`config.mk`:
```
export PLATFORM = asap7
export DESIGN_NAME = spi_burst_slave
export DESIGN_NICKNAME = d
export VERILOG_FILES = /design/src/rtl/spi_burst_slave.sv
export SDC_FILE = /design/constraint.sdc
export NUM_CORES = 1
export LEC_CHECK = 0
export BUFFER_PORTS_ARGS = -buffer_cell BUFx2_ASAP7_75t_R
export CORE_UTILIZATION = 26
export CORNER = BC
export DETAILED_ROUTE_END_ITERATION = 16
export HOLD_SLACK_MARGIN = 5.0
export PLACE_DENSITY_LB_ADDON = 0.12
export SETUP_SLACK_MARGIN = 15.0
export SYNTH_ARGS = -nofsm -noshare
export SYNTH_HDL_FRONTEND = slang
export SYNTH_SLANG_ARGS = --single-unit
```
`constraint.sdc`:
```
# times in ps, capacitances in fF
create_clock -name CLK -period 230 [get_ports CLK]
set_input_delay 34.5 -clock CLK [delete_from_list [all_inputs] [get_ports CLK]]
set_output_delay 34.5 -clock CLK [all_outputs]
set_load 1 [all_outputs]
```
`src/rtl/spi_burst_slave.sv`:
```
// SPI mode-0 burst register slave: R/W bit, address, then auto-incrementing data words.
// SCLK, MOSI and SS are oversampled in the CLK domain; CLK must run at least 8x SCLK.
module spi_burst_slave #(
  parameter int ADDR_W      = 7,
  parameter int DATA_W      = 8,
  parameter int SYNC_STAGES = 2
) (
  input  logic              CLK,
  input  logic              RST,
  input  logic              SCLK,
  input  logic              MOSI,
  input  logic              SS,
  output logic              MISO,
  output logic              MISO_OE,
  output logic [ADDR_W-1:0] ADDR,
  output logic [DATA_W-1:0] WR_DATA,
  output logic              WR_EN,
  output logic              RD_EN,
  input  logic [DATA_W-1:0] RD_DATA,
  output logic              FRAME_ERR,
  output logic              BUSY
);
  localparam int         MAX_W   = (ADDR_W > DATA_W) ? ADDR_W : DATA_W;
  localparam int         CNT_W   = $clog2(MAX_W + 1);
  localparam logic [2:0] SETTLED = 3'(SYNC_STAGES + 1);

  typedef enum logic [2:0] {S_IDLE, S_CMD, S_ADDR, S_DATA, S_WAIT_SS} state_e;

  logic [SYNC_STAGES-1:0] sclk_sync_q, sclk_sync_d;
  logic [SYNC_STAGES-1:0] mosi_sync_q, mosi_sync_d;
  logic [SYNC_STAGES-1:0] ss_sync_q, ss_sync_d;
  logic                   sclk_prev_q, ss_prev_q;
  logic                   sclk_s, mosi_s, ss_s;
  logic                   sclk_rise, sclk_fall, ss_rise, ss_fall, settled;

  state_e              state_q, state_d;
  logic [CNT_W-1:0]    bit_cnt_q, bit_cnt_d;
  logic [2:0]          settle_q, settle_d;
  logic                rw_q, rw_d;
  logic                first_q, first_d;
  logic [ADDR_W-1:0]   addr_q, addr_d;
  logic [DATA_W-2:0]   data_sr_q, data_sr_d;
  logic [DATA_W-1:0]   wr_data_q, wr_data_d;
  logic [DATA_W-1:0]   tx_sr_q, tx_sr_d;
  logic [DATA_W-1:0]   pre_q, pre_d;
  logic                wr_en_q, wr_en_d;
  logic                rd_en_q, rd_en_d;
  logic                rd_first_q, rd_first_d;
  logic                cap_q, cap_d;
  logic                cap_tx_q, cap_tx_d;
  logic                frame_err_q, frame_err_d;

  assign sclk_sync_d = {sclk_sync_q[SYNC_STAGES-2:0], SCLK};
  assign mosi_sync_d = {mosi_sync_q[SYNC_STAGES-2:0], MOSI};
  assign ss_sync_d   = {ss_sync_q[SYNC_STAGES-2:0], SS};

  assign sclk_s    = sclk_sync_q[SYNC_STAGES-1];
  assign mosi_s    = mosi_sync_q[SYNC_STAGES-1];
  assign ss_s      = ss_sync_q[SYNC_STAGES-1];
  assign sclk_rise = sclk_s & ~sclk_prev_q;
  assign sclk_fall = ~sclk_s & sclk_prev_q;
  assign ss_rise   = ss_s & ~ss_prev_q;
  assign ss_fall   = ~ss_s & ss_prev_q;
  // The SS fall produced by flushing the preset synchroniser after reset must not start a frame.
  assign settled   = (settle_q == SETTLED);

  always_comb begin
    // NOTE: every _d defaults to its _q (or to 0 for strobes) first, so no path can infer a latch.
    state_d     = state_q;
    bit_cnt_d   = bit_cnt_q;
    settle_d    = settle_q;
    rw_d        = rw_q;
    first_d     = first_q;
    addr_d      = addr_q;
    data_sr_d   = data_sr_q;
    wr_data_d   = wr_data_q;
    tx_sr_d     = tx_sr_q;
    pre_d       = pre_q;
    wr_en_d     = 1'b0;
    rd_en_d     = 1'b0;
    rd_first_d  = 1'b0;
    frame_err_d = 1'b0;
    cap_d       = rd_en_q;
    cap_tx_d    = rd_first_q;

    if (!settled) settle_d = settle_q + 3'd1;
    if (cap_q) begin
      if (cap_tx_q) tx_sr_d = RD_DATA;
      else          pre_d   = RD_DATA;
    end
    // Writes hold ADDR through the WR_EN cycle and advance it afterwards.
    if (wr_en_q) addr_d = addr_q + ADDR_W'(1);

    case (state_q)
      S_IDLE: begin
        if (settled) begin
          if (ss_fall)    state_d = S_CMD;
          else if (!ss_s) state_d = S_WAIT_SS;
        end
      end
      S_CMD: begin
        if (ss_rise) state_d = S_IDLE;
        else if (sclk_rise) begin
          rw_d      = mosi_s;
          bit_cnt_d = '0;
          state_d   = S_ADDR;
        end
      end
      S_ADDR: begin
        if (ss_rise) begin
          state_d     = S_IDLE;
          frame_err_d = 1'b1;
        end else if (sclk_rise) begin
          addr_d = {addr_q[ADDR_W-2:0], mosi_s};
          if (bit_cnt_q == CNT_W'(ADDR_W - 1)) begin
            bit_cnt_d  = '0;
            first_d    = 1'b1;
            rd_en_d    = rw_q;
            rd_first_d = rw_q;
            state_d    = S_DATA;
          end else begin
            bit_cnt_d = bit_cnt_q + CNT_W'(1);
          end
        end
      end
      S_DATA: begin
        if (ss_rise) begin
          state_d     = S_IDLE;
          frame_err_d = (bit_cnt_q != '0);
        end else if (sclk_rise) begin
          first_d   = 1'b0;
          data_sr_d = (DATA_W-1)'({data_sr_q, mosi_s});
          // Prefetch the next word's address while the current one is still shifting out.
          if (rw_q && bit_cnt_q == '0) begin
            rd_en_d = 1'b1;
            addr_d  = addr_q + ADDR_W'(1);
          end
          if (bit_cnt_q == CNT_W'(DATA_W - 1)) begin
            bit_cnt_d = '0;
            wr_en_d   = ~rw_q;
            if (!rw_q) wr_data_d = {data_sr_q, mosi_s};
          end else begin
            bit_cnt_d = bit_cnt_q + CNT_W'(1);
          end
        end else if (sclk_fall && rw_q) begin
          if (bit_cnt_q != '0) tx_sr_d = {tx_sr_q[DATA_W-2:0], 1'b0};
          else if (!first_q)   tx_sr_d = pre_q;
        end
      end
      S_WAIT_SS: begin
        if (ss_rise) state_d = S_IDLE;
      end
      default: state_d = S_IDLE;
    endcase
  end

  always_ff @(posedge CLK or negedge RST) begin
    if (!RST) begin
      sclk_sync_q <= '0;
      mosi_sync_q <= '0;
      ss_sync_q   <= '1;
      sclk_prev_q <= 1'b0;
      ss_prev_q   <= 1'b1;
      state_q     <= S_IDLE;
      bit_cnt_q   <= '0;
      settle_q    <= '0;
      rw_q        <= 1'b0;
      first_q     <= 1'b0;
      addr_q      <= '0;
      data_sr_q   <= '0;
      wr_data_q   <= '0;
      tx_sr_q     <= '0;
      pre_q       <= '0;
      wr_en_q     <= 1'b0;
      rd_en_q     <= 1'b0;
      rd_first_q  <= 1'b0;
      cap_q       <= 1'b0;
      cap_tx_q    <= 1'b0;
      frame_err_q <= 1'b0;
    end else begin
      // NOTE: <= makes every flop sample pre-edge values regardless of statement order.
      sclk_sync_q <= sclk_sync_d;
      mosi_sync_q <= mosi_sync_d;
      ss_sync_q   <= ss_sync_d;
      sclk_prev_q <= sclk_s;
      ss_prev_q   <= ss_s;
      state_q     <= state_d;
      bit_cnt_q   <= bit_cnt_d;
      settle_q    <= settle_d;
      rw_q        <= rw_d;
      first_q     <= first_d;
      addr_q      <= addr_d;
      data_sr_q   <= data_sr_d;
      wr_data_q   <= wr_data_d;
      tx_sr_q     <= tx_sr_d;
      pre_q       <= pre_d;
      wr_en_q     <= wr_en_d;
      rd_en_q     <= rd_en_d;
      rd_first_q  <= rd_first_d;
      cap_q       <= cap_d;
      cap_tx_q    <= cap_tx_d;
      frame_err_q <= frame_err_d;
    end
  end

  assign MISO      = (state_q == S_DATA) && rw_q && tx_sr_q[DATA_W-1];
  assign MISO_OE   = ~ss_s;
  assign ADDR      = addr_q;
  assign WR_DATA   = wr_data_q;
  assign WR_EN     = wr_en_q;
  assign RD_EN     = rd_en_q;
  assign FRAME_ERR = frame_err_q;
  assign BUSY      = (state_q != S_IDLE);
endmodule
```
`asap7_excerpts/config.mk`:
```
# Some lines of asap7/config.mk
# The design's config.mk overrides what is set with ?=.
export DONT_USE_CELLS          = *x1p*_ASAP7* *xp*_ASAP7*
export DONT_USE_CELLS          += SDF* ICG*
export IO_PLACER_H             ?= M4
export IO_PLACER_V             ?= M5
export MIN_ROUTING_LAYER       ?= M2
export MIN_CLK_ROUTING_LAYER   ?= M4
export MAX_ROUTING_LAYER       ?= M7
```
`asap7_excerpts/tech.lef`:
```
# Some lines of asap7/lef/asap7_tech_1x_201209.lef
LAYER M2
  TYPE ROUTING ;
  DIRECTION HORIZONTAL ;
  WIDTH 0.018 ;
  PITCH 0.045 0.036 ;
END M2
LAYER M3
  TYPE ROUTING ;
  DIRECTION VERTICAL ;
  PITCH 0.036 ;
  WIDTH 0.018 ;
END M3
LAYER M4
  TYPE ROUTING ;
  DIRECTION HORIZONTAL ;
  PITCH 0.048 ;
  WIDTH 0.024 ;
END M4
LAYER M5
  TYPE ROUTING ;
  DIRECTION VERTICAL ;
  PITCH 0.048 ;
  WIDTH 0.024 ;
END M5
LAYER M6
  TYPE ROUTING ;
  DIRECTION HORIZONTAL ;
  PITCH 0.064 ;
  WIDTH 0.032 ;
END M6
LAYER M7
  TYPE ROUTING ;
  DIRECTION VERTICAL ;
  PITCH 0.064 ;
  WIDTH 0.032 ;
  TYPE ROUTING ;
  DIRECTION VERTICAL ;
END M7
# Some lines of asap7/lef/asap7sc7p5t_28_R_1x_220121a.lef
SITE asap7sc7p5t
  CLASS CORE ;
  SIZE 0.054 BY 0.270 ;
END asap7sc7p5t
```
`asap7_excerpts/setRC.tcl`:
```
# Some lines of asap7/setRC.tcl
# Resistance in kohm and capacitance in fF, per um of wire. Final timing uses extracted values instead.
set_layer_rc -layer M2 -resistance 4.62311E-02 -capacitance 1.84542E-01
set_layer_rc -layer M3 -resistance 3.63251E-02 -capacitance 1.53955E-01
set_layer_rc -layer M4 -resistance 2.03083E-02 -capacitance 1.89434E-01
set_layer_rc -layer M5 -resistance 1.93005E-02 -capacitance 1.71593E-01
set_layer_rc -layer M6 -resistance 1.18619E-02 -capacitance 1.76146E-01
set_layer_rc -layer M7 -resistance 1.25311E-02 -capacitance 1.47030E-01
set_wire_rc -signal -resistance 3.23151E-02 -capacitance 1.73323E-01
set_wire_rc -clock -resistance 5.13971E-02 -capacitance 1.44549E-01
```
`asap7_excerpts/cells.lib`:
```
/* Parts of the Liberty data used for synthesis and timing (excerpt, values as in the source).
   Cells: for some kinds of gate, the type with the most instances after synthesis. Some cells of
   the worst setup path after synthesis are included. Some of that path's arcs have their delay
   table, with only the index points near the path's slews and loads. Where several tables fit an
   arc's edges, the slowest sets its delay; tables that set no delay on this path are left out.
   Units and nominal conditions, the same in each file, are given once. Everything else is left out.
   */
/* asap7/lib/NLDM/asap7sc7p5t_AO_RVT_FF_nldm_211120.lib.gz */
library (asap7sc7p5t_AO_RVT_FF_nldm_211120) {
  delay_model : table_lookup;
  capacitive_load_unit (1,ff);
  leakage_power_unit : "1pW";
  time_unit : "1ps";
  voltage_unit : "1V";
  input_threshold_pct_fall : 50;
  input_threshold_pct_rise : 50;
  nom_temperature : 0;
  nom_voltage : 0.77;
  output_threshold_pct_fall : 50;
  output_threshold_pct_rise : 50;
  slew_lower_threshold_pct_fall : 10;
  slew_lower_threshold_pct_rise : 10;
  slew_upper_threshold_pct_fall : 90;
  slew_upper_threshold_pct_rise : 90;
  operating_conditions (PVT_0P77V_0C) {
    process : 1;
    temperature : 0;
    voltage : 0.77;
  }
  lu_table_template (delay_template_7x7_x1) {
    variable_1 : input_net_transition;
    variable_2 : total_output_net_capacitance;
  }
  cell (AO21x1_ASAP7_75t_R) {
    area : 0.08748;
    leakage_power () {
      value : 82.0151;
    }
    pin (Y) {
      direction : output;
      function : "(A1 * A2) + (B)";
      max_capacitance : 46.08;
    }
    pin (A1) {
      direction : input;
      capacitance : 0.620008;
    }
    pin (A2) {
      direction : input;
      capacitance : 0.634173;
    }
    pin (B) {
      direction : input;
      capacitance : 0.634463;
    }
  }
  cell (AOI21x1_ASAP7_75t_R) {
    area : 0.11664;
    pin (Y) {
      direction : output;
      function : "(!A1 * !B) + (!A2 * !B)";
      max_capacitance : 23.04;
      timing () {
        related_pin : "B";
        timing_sense : negative_unate;
        timing_type : combinational;
        when : "(A1 * !A2)";
        cell_rise (delay_template_7x7_x1) {
          index_1 ("10, 20, 40");
          index_2 ("0.36, 0.72, 1.44");
          values ( \
            "8.05003, 9.04459, 10.9626", \
            "10.1169, 11.4443, 13.8547", \
            "12.9424, 14.6526, 17.8209" \
          );
        }
      }
    }
    pin (A1) {
      direction : input;
      capacitance : 1.23979;
    }
    pin (A2) {
      direction : input;
      capacitance : 1.08977;
    }
    pin (B) {
      direction : input;
      capacitance : 1.24162;
    }
  }
}
/* asap7/lib/NLDM/asap7sc7p5t_INVBUF_RVT_FF_nldm_220122.lib.gz */
library (asap7sc7p5t_INVBUF_RVT_FF_nldm_211120) {
  lu_table_template (delay_template_7x7_x1) {
    variable_1 : input_net_transition;
    variable_2 : total_output_net_capacitance;
  }
  cell (INVx1_ASAP7_75t_R) {
    area : 0.04374;
    leakage_power () {
      value : 32.6162;
    }
    pin (Y) {
      direction : output;
      function : "!A";
      max_capacitance : 46.08;
      timing () {
        related_pin : "A";
        timing_sense : negative_unate;
        timing_type : combinational;
        cell_fall (delay_template_7x7_x1) {
          index_1 ("20, 40");
          index_2 ("1.44, 2.88");
          values ( \
            "10.1602, 14.3589", \
            "13.0167, 18.6943" \
          );
        }
      }
    }
    pin (A) {
      direction : input;
      capacitance : 0.683716;
    }
  }
}
/* asap7/lib/NLDM/asap7sc7p5t_OA_RVT_FF_nldm_211120.lib.gz */
library (asap7sc7p5t_OA_RVT_FF_nldm_211120) {
  lu_table_template (delay_template_7x7_x1) {
    variable_1 : input_net_transition;
    variable_2 : total_output_net_capacitance;
  }
  cell (OA211x2_ASAP7_75t_R) {
    area : 0.11664;
    pin (Y) {
      direction : output;
      function : "(A1 * B * C) + (A2 * B * C)";
      max_capacitance : 92.16;
      timing () {
        related_pin : "B";
        timing_sense : positive_unate;
        timing_type : combinational;
        when : "(A1 * A2 * C)";
        cell_fall (delay_template_7x7_x1) {
          index_1 ("5, 10, 20");
          index_2 ("1.44, 2.88");
          values ( \
            "25.5709, 28.4498", \
            "27.1545, 30.0301", \
            "30.2822, 33.1619" \
          );
        }
      }
    }
    pin (A1) {
      direction : input;
      capacitance : 0.541166;
    }
    pin (A2) {
      direction : input;
      capacitance : 0.570419;
    }
    pin (B) {
      direction : input;
      capacitance : 0.437017;
    }
    pin (C) {
      direction : input;
      capacitance : 0.447261;
    }
  }
}
/* asap7/lib/NLDM/asap7sc7p5t_SIMPLE_RVT_FF_nldm_211120.lib.gz */
library (asap7sc7p5t_SIMPLE_RVT_FF_nldm_250407) {
  cell (AND2x2_ASAP7_75t_R) {
    area : 0.08748;
    cell_leakage_power : 91.3895;
    leakage_power () {
      value : 91.3895;
    }
    pin (Y) {
      direction : output;
      function : "(A * B)";
      max_capacitance : 92.16;
    }
    pin (A) {
      direction : input;
      capacitance : 0.565527;
    }
    pin (B) {
      direction : input;
      capacitance : 0.577011;
    }
  }
}
/* asap7/lib/NLDM/asap7sc7p5t_SEQ_RVT_FF_nldm_220123.lib */
library (asap7sc7p5t_SEQ_RVT_FF_nldm_220123) {
  lu_table_template (delay_template_7x7) {
    variable_1 : input_net_transition;
    variable_2 : total_output_net_capacitance;
  }
  cell (DFFASRHQNx1_ASAP7_75t_R) {
    area : 0.37908;
    leakage_power () {
      value : 190.671;
    }
    pin (QN) {
      direction : output;
      function : "IQN";
      max_capacitance : 46.08;
      timing () {
        related_pin : "CLK";
        timing_sense : non_unate;
        timing_type : rising_edge;
        cell_rise (delay_template_7x7) {
          index_1 ("5, 10");
          index_2 ("2.88, 5.76");
          values ( \
            "46.3054, 55.9834", \
            "47.8334, 57.5094" \
          );
        }
      }
    }
    pin (CLK) {
      direction : input;
      capacitance : 0.503152;
    }
    pin (D) {
      direction : input;
      capacitance : 0.623429;
    }
    pin (RESETN) {
      direction : input;
      capacitance : 0.802909;
    }
    pin (SETN) {
      direction : input;
      capacitance : 1.16446;
    }
    ff (IQN,IQNN) {
      clear : "!SETN";
      clocked_on : "CLK";
      next_state : "!D";
      preset : "!RESETN";
    }
  }
}
```
### The excerpt's cells in the synthesized netlist

Instances and area
* DFFASRHQNx1: count 64, total area 24.261 µm²
* INVx1: count 40, total area 1.750 µm²
* AO21x1: count 28, total area 2.449 µm²
* AND2x2: count 25, total area 2.187 µm²
* AOI21x1: count 22, total area 2.566 µm²
* OA211x2: count 9, total area 1.050 µm²
* other types (29): count 149, total area 15.703 µm²
* all cells: count 337, total area 49.966 µm²

### Worst setup path after synthesis, arc by arc

OpenSTA, ideal clock, no wires.

* kind: register -> register
* launch clock arrival: 0.0 ps

Arcs
* DFFASRHQNx1: pins CLK -> QN, edges rise -> rise, input transition 0.0 ps, fanout 6, load 4.46 fF, cell delay 50.1 ps
* INVx1: pins A -> Y, edges rise -> fall, input transition 36.4 ps, fanout 5, load 2.84 fF, cell delay 17.8 ps
* OA211x2: pins A2 -> Y, edges fall -> fall, input transition 22.0 ps, fanout 1, load 0.69 fF, cell delay 25.7 ps
* BUFx3: pins A -> Y, edges fall -> fall, input transition 9.4 ps, fanout 10, load 6.97 fF, cell delay 18.9 ps
* OA211x2: pins B -> Y, edges fall -> fall, input transition 14.7 ps, fanout 4, load 2.27 fF, cell delay 30.3 ps
* OA211x2: pins B -> Y, edges fall -> fall, input transition 13.4 ps, fanout 1, load 1.24 fF, cell delay 27.8 ps
* AOI21x1: pins B -> Y, edges fall -> rise, input transition 10.8 ps, fanout 1, load 0.62 fF, cell delay 9.0 ps

* arrival: 179.5 ps
* data required time: 214.8 ps
* path slack: 35.3 ps

==> results.py <==
metrics = {
    "run_status": {
        "outcome": "finished, final reports clean",
    },
    "grt": {
        "top_usage_layer": "M2",
        "m4_usage_pct": 1.43,
        "grtUsagem3_pct": 10.2,
        "grt_pass1_vias": 3355,
        "grt_first_pass_wirelength_mm": 1.71,
        "gr-usage-all-layers_pct": 5.47,
        "use_m2_pct": 13.2,
        "grt_overflow": 0,
        "grt_start_max_net_pins": 39,
    },
    "worst_setup_path": {
        "worst-path-buf-inv": 1,
        "worstPathMaxFanout": 8,
        "path_class": "flip-flop to flip-flop",
        "endpoint": "WR_DATA[0]",
        "critPathCaptureType": "flip-flop",
        "critPathArrivalTime_ps": 239,
        "cpMaxStageDelayCell": "DFFASRHQNx1",
        "reg2reg_slack_ps": 23,
        "reg2reg_from": "ss_sync_q[1]",
        "start_kind": "flip-flop",
        "crit_path_cell_trace": "INVx2, AO211x2, OR3x1, NOR2x2, AOI21x1",
        "worst-path-stages": 5,
        "reg2regPathDepth": 5,
        "timing.rr.end": "WR_DATA[0]",
        "crit_family": "simple AND/OR/NAND/NOR gates",
        "required_ps": 262,
        "slowest_delay_ps": 57,
        "crit_start": "ss_sync_q[1]",
    },
    "place": {
        "routabilityCongestion": 0.570,
        "hpwl_um": 764,
        "portBuffers": 33,
        "dp_slack_ps": 23.0,
        "dp.cells": 532,
    },
    "pwr": {
        "p_leak_nw": 29.5,
        "irDropWorstVdd_uv": 5590,
        "powerDensity_nw_per_um2": 22900,
        "fin_total_pwr_mw": 1.40,
    },
    "layout": {
        "fillCellCount": 928,
        "synthToLayoutAreaGrowth_pct": 22.3,
        "diodes": 0,
        "final_nets": 470,
        "drive_above_1_share_pct": 31.4,
        "final_cell_mix": "64 x DFFASRHQNx1, 64 x TIEHIx1, 50 x BUFx2",
        "stdcell_count": 564,
    },
    "worst_hold_path": {
        "min_path_type": "primary input to asynchronous set/reset pin",
    },
    "clocking": {
        "htree_levels": 3,
        "root_buffer": "BUFx4",
        "ctsLongestPathBuffers": 2,
        "cts_buffers": 9,
        "insertion_delay_ps": 47,
        "cts_tree": "done",
        "cts.sinks": 64,
        "clk_pin_slew_worst_paths_ps": 16,
    },
    "logic_synthesis": {
        "synthCells": 337,
        "ys.flop_type": "DFFASRHQNx1",
        "synth_warnings": 1,
        "synth.area.top_cells": "DFFASRHQNx1 49%, AOI21x1 5.1%, AO21x1 4.9%",
        "synth_sequential_area_ratio_pct": 48.6,
        "syn-cell-area_um2": 50.0,
        "ys_types": 35,
        "synth_top_area_share_pct": 48.6,
        "ys_seq_elements": 64,
        "ys_async_sr_fraction_pct": 100,
        "syn_avg_cell_area_um2": 0.148,
        "synth.largest_area_cell": "DFFASRHQNx1",
    },
    "sta": {
        "fmax_mhz": 4820,
        "maxSlewViolCount": 0,
        "setup_viol": 0,
        "period_share_pct": 90.1,
        "worstMarginPinSlew_ps": 71.3,
        "slew_headroom_pct": 77.7,
        "worst_slack_ps": 22.7,
        "fin_tns_setup_ps": 0,
        "fin_skew_ps": 2.64,
        "period_needed_ps": 207,
        "hold_viol": 0,
        "rsz0062_at_grt": "false",
        "holdWs_ps": 6.62,
    },
    "route": {
        "dr_wl_m4_um": 58,
        "first_iter_violations": 76,
        "drc_errors": 0,
        "routed_wl_mm": 1.07,
        "final_antenna_net_count": 0,
        "wl_m2_um": 476,
        "vias_per_cell": 6.34,
        "drtPass1Iterations": 3,
        "vias": 3576,
        "wl_m3_um": 499,
        "drt-wirelength-per-cell_um": 1.89,
    },
    "floorplan": {
        "start_util_pct": 26.2,
        "die_h_um": 15.9,
        "core_area_um2": 190,
        "die-area_um2": 252,
        "die_w_um": 15.9,
        "ios": 34,
        "num_rows": 51,
    },
    "job": {
        "drv_cap": 0,
    },
}
-- sequential cells by signal (all words and copies together), names as in the netlist, 3 cells and up --
register / count
settle_q: 3
ADDR: 7
bit_cnt_q: 4
data_sr_q: 7
WR_DATA: 8
pre_q: 8
tx_sr_q: 8
state_q: 3
-- where the power goes --
group / internal, mW / switching, mW
Clock: 0.203 / 0.155
Combinational: 0.244 / 0.279
Sequential: 0.434 / 0.0863
-- per-stage QoR --
stage / utilization [%] / cell area, um^2
after floorplan: - / 52.7
after global placement: 30.4 / 57.9
after detailed placement: 30.4 / 57.9
after CTS: 32.1 / 61.1
after global routing: 32.1 / 61.1
final: 32.1 / 61.1
-- final cells by class --
type	count	area, um^2	area share (%)
well taps	102	2.97	4.87
tie cells	64	2.80	4.58
flip-flops and latches	64	24.3	39.7
clock buffers	15	1.88	3.08
clock inverters	1	0.0729	0.119
repair buffers	63	4.93	8.06
inverters	43	1.94	3.17
multi-input cells	212	22.3	36.4
-- worst min-delay path by stage --
stage                     slack, ps           end         start  cells after the start
after floorplan                   9     ss_prev_q           RST                      0
after global placement           31      cap_tx_q      cap_tx_d                      1
after detailed placement         31  ss_sync_q[1]  ss_sync_q[0]                      1
after CTS                         6    WR_DATA[4]           RST                      2
after global routing              5    WR_DATA[4]           RST                      2
final                             7    WR_DATA[4]           RST                      2
-- cells in the mapped netlist, types with 3 or more instances --
master	count
DFFASRHQNx1	64
INVx1	40
AO21x1	28
AND2x2	25
AOI21x1	22
NOR2x1	19
OA21x2	16
NAND2x1	15
OR3x1	12
AO32x1	11
BUFx2	9
OA211x2	9
AND4x1	7
BUFx3	6
AND3x1	5
AOI22x1	5
OAI21x1	5
OR4x1	5
AO221x1	4
OR5x1	4
INVx2	3
OAI22x1	3
OR2x2	3
-- kinds of logic after synthesis --
logic type      after synthesis  share of synthesized area, %
compound gates              111                          25.6
simple gates                 99                          18.3
flops                        64                          48.6
buf+inv                      60                          6.80
xor+xnor                      2                         0.642
other cells                   1                        0.0875
-- per-layer routing --
| layer | part of all wire [%] | vias up |
|---|---|---|
| M7 | 0 | - |
| M6 | 0 | 0 |
| M5 | 2.8 | 0 |
| M4 | 5.4 | 35 |
| M3 | 47 | 131 |
| M2 | 45 | 2057 |
| M1 | - | 1353 |
-- repair_timing --
action / CTS / global route
pin swaps: 0 / 2
endpoints found under the setup margin: 1 / 4
setup buffers: 1 / 0
gates resized for setup: 0 / 1
hold buffers: 15 / 0
hold endpoints to repair: 23 / 0
No activity file was read; power rests on OpenSTA's default activity.
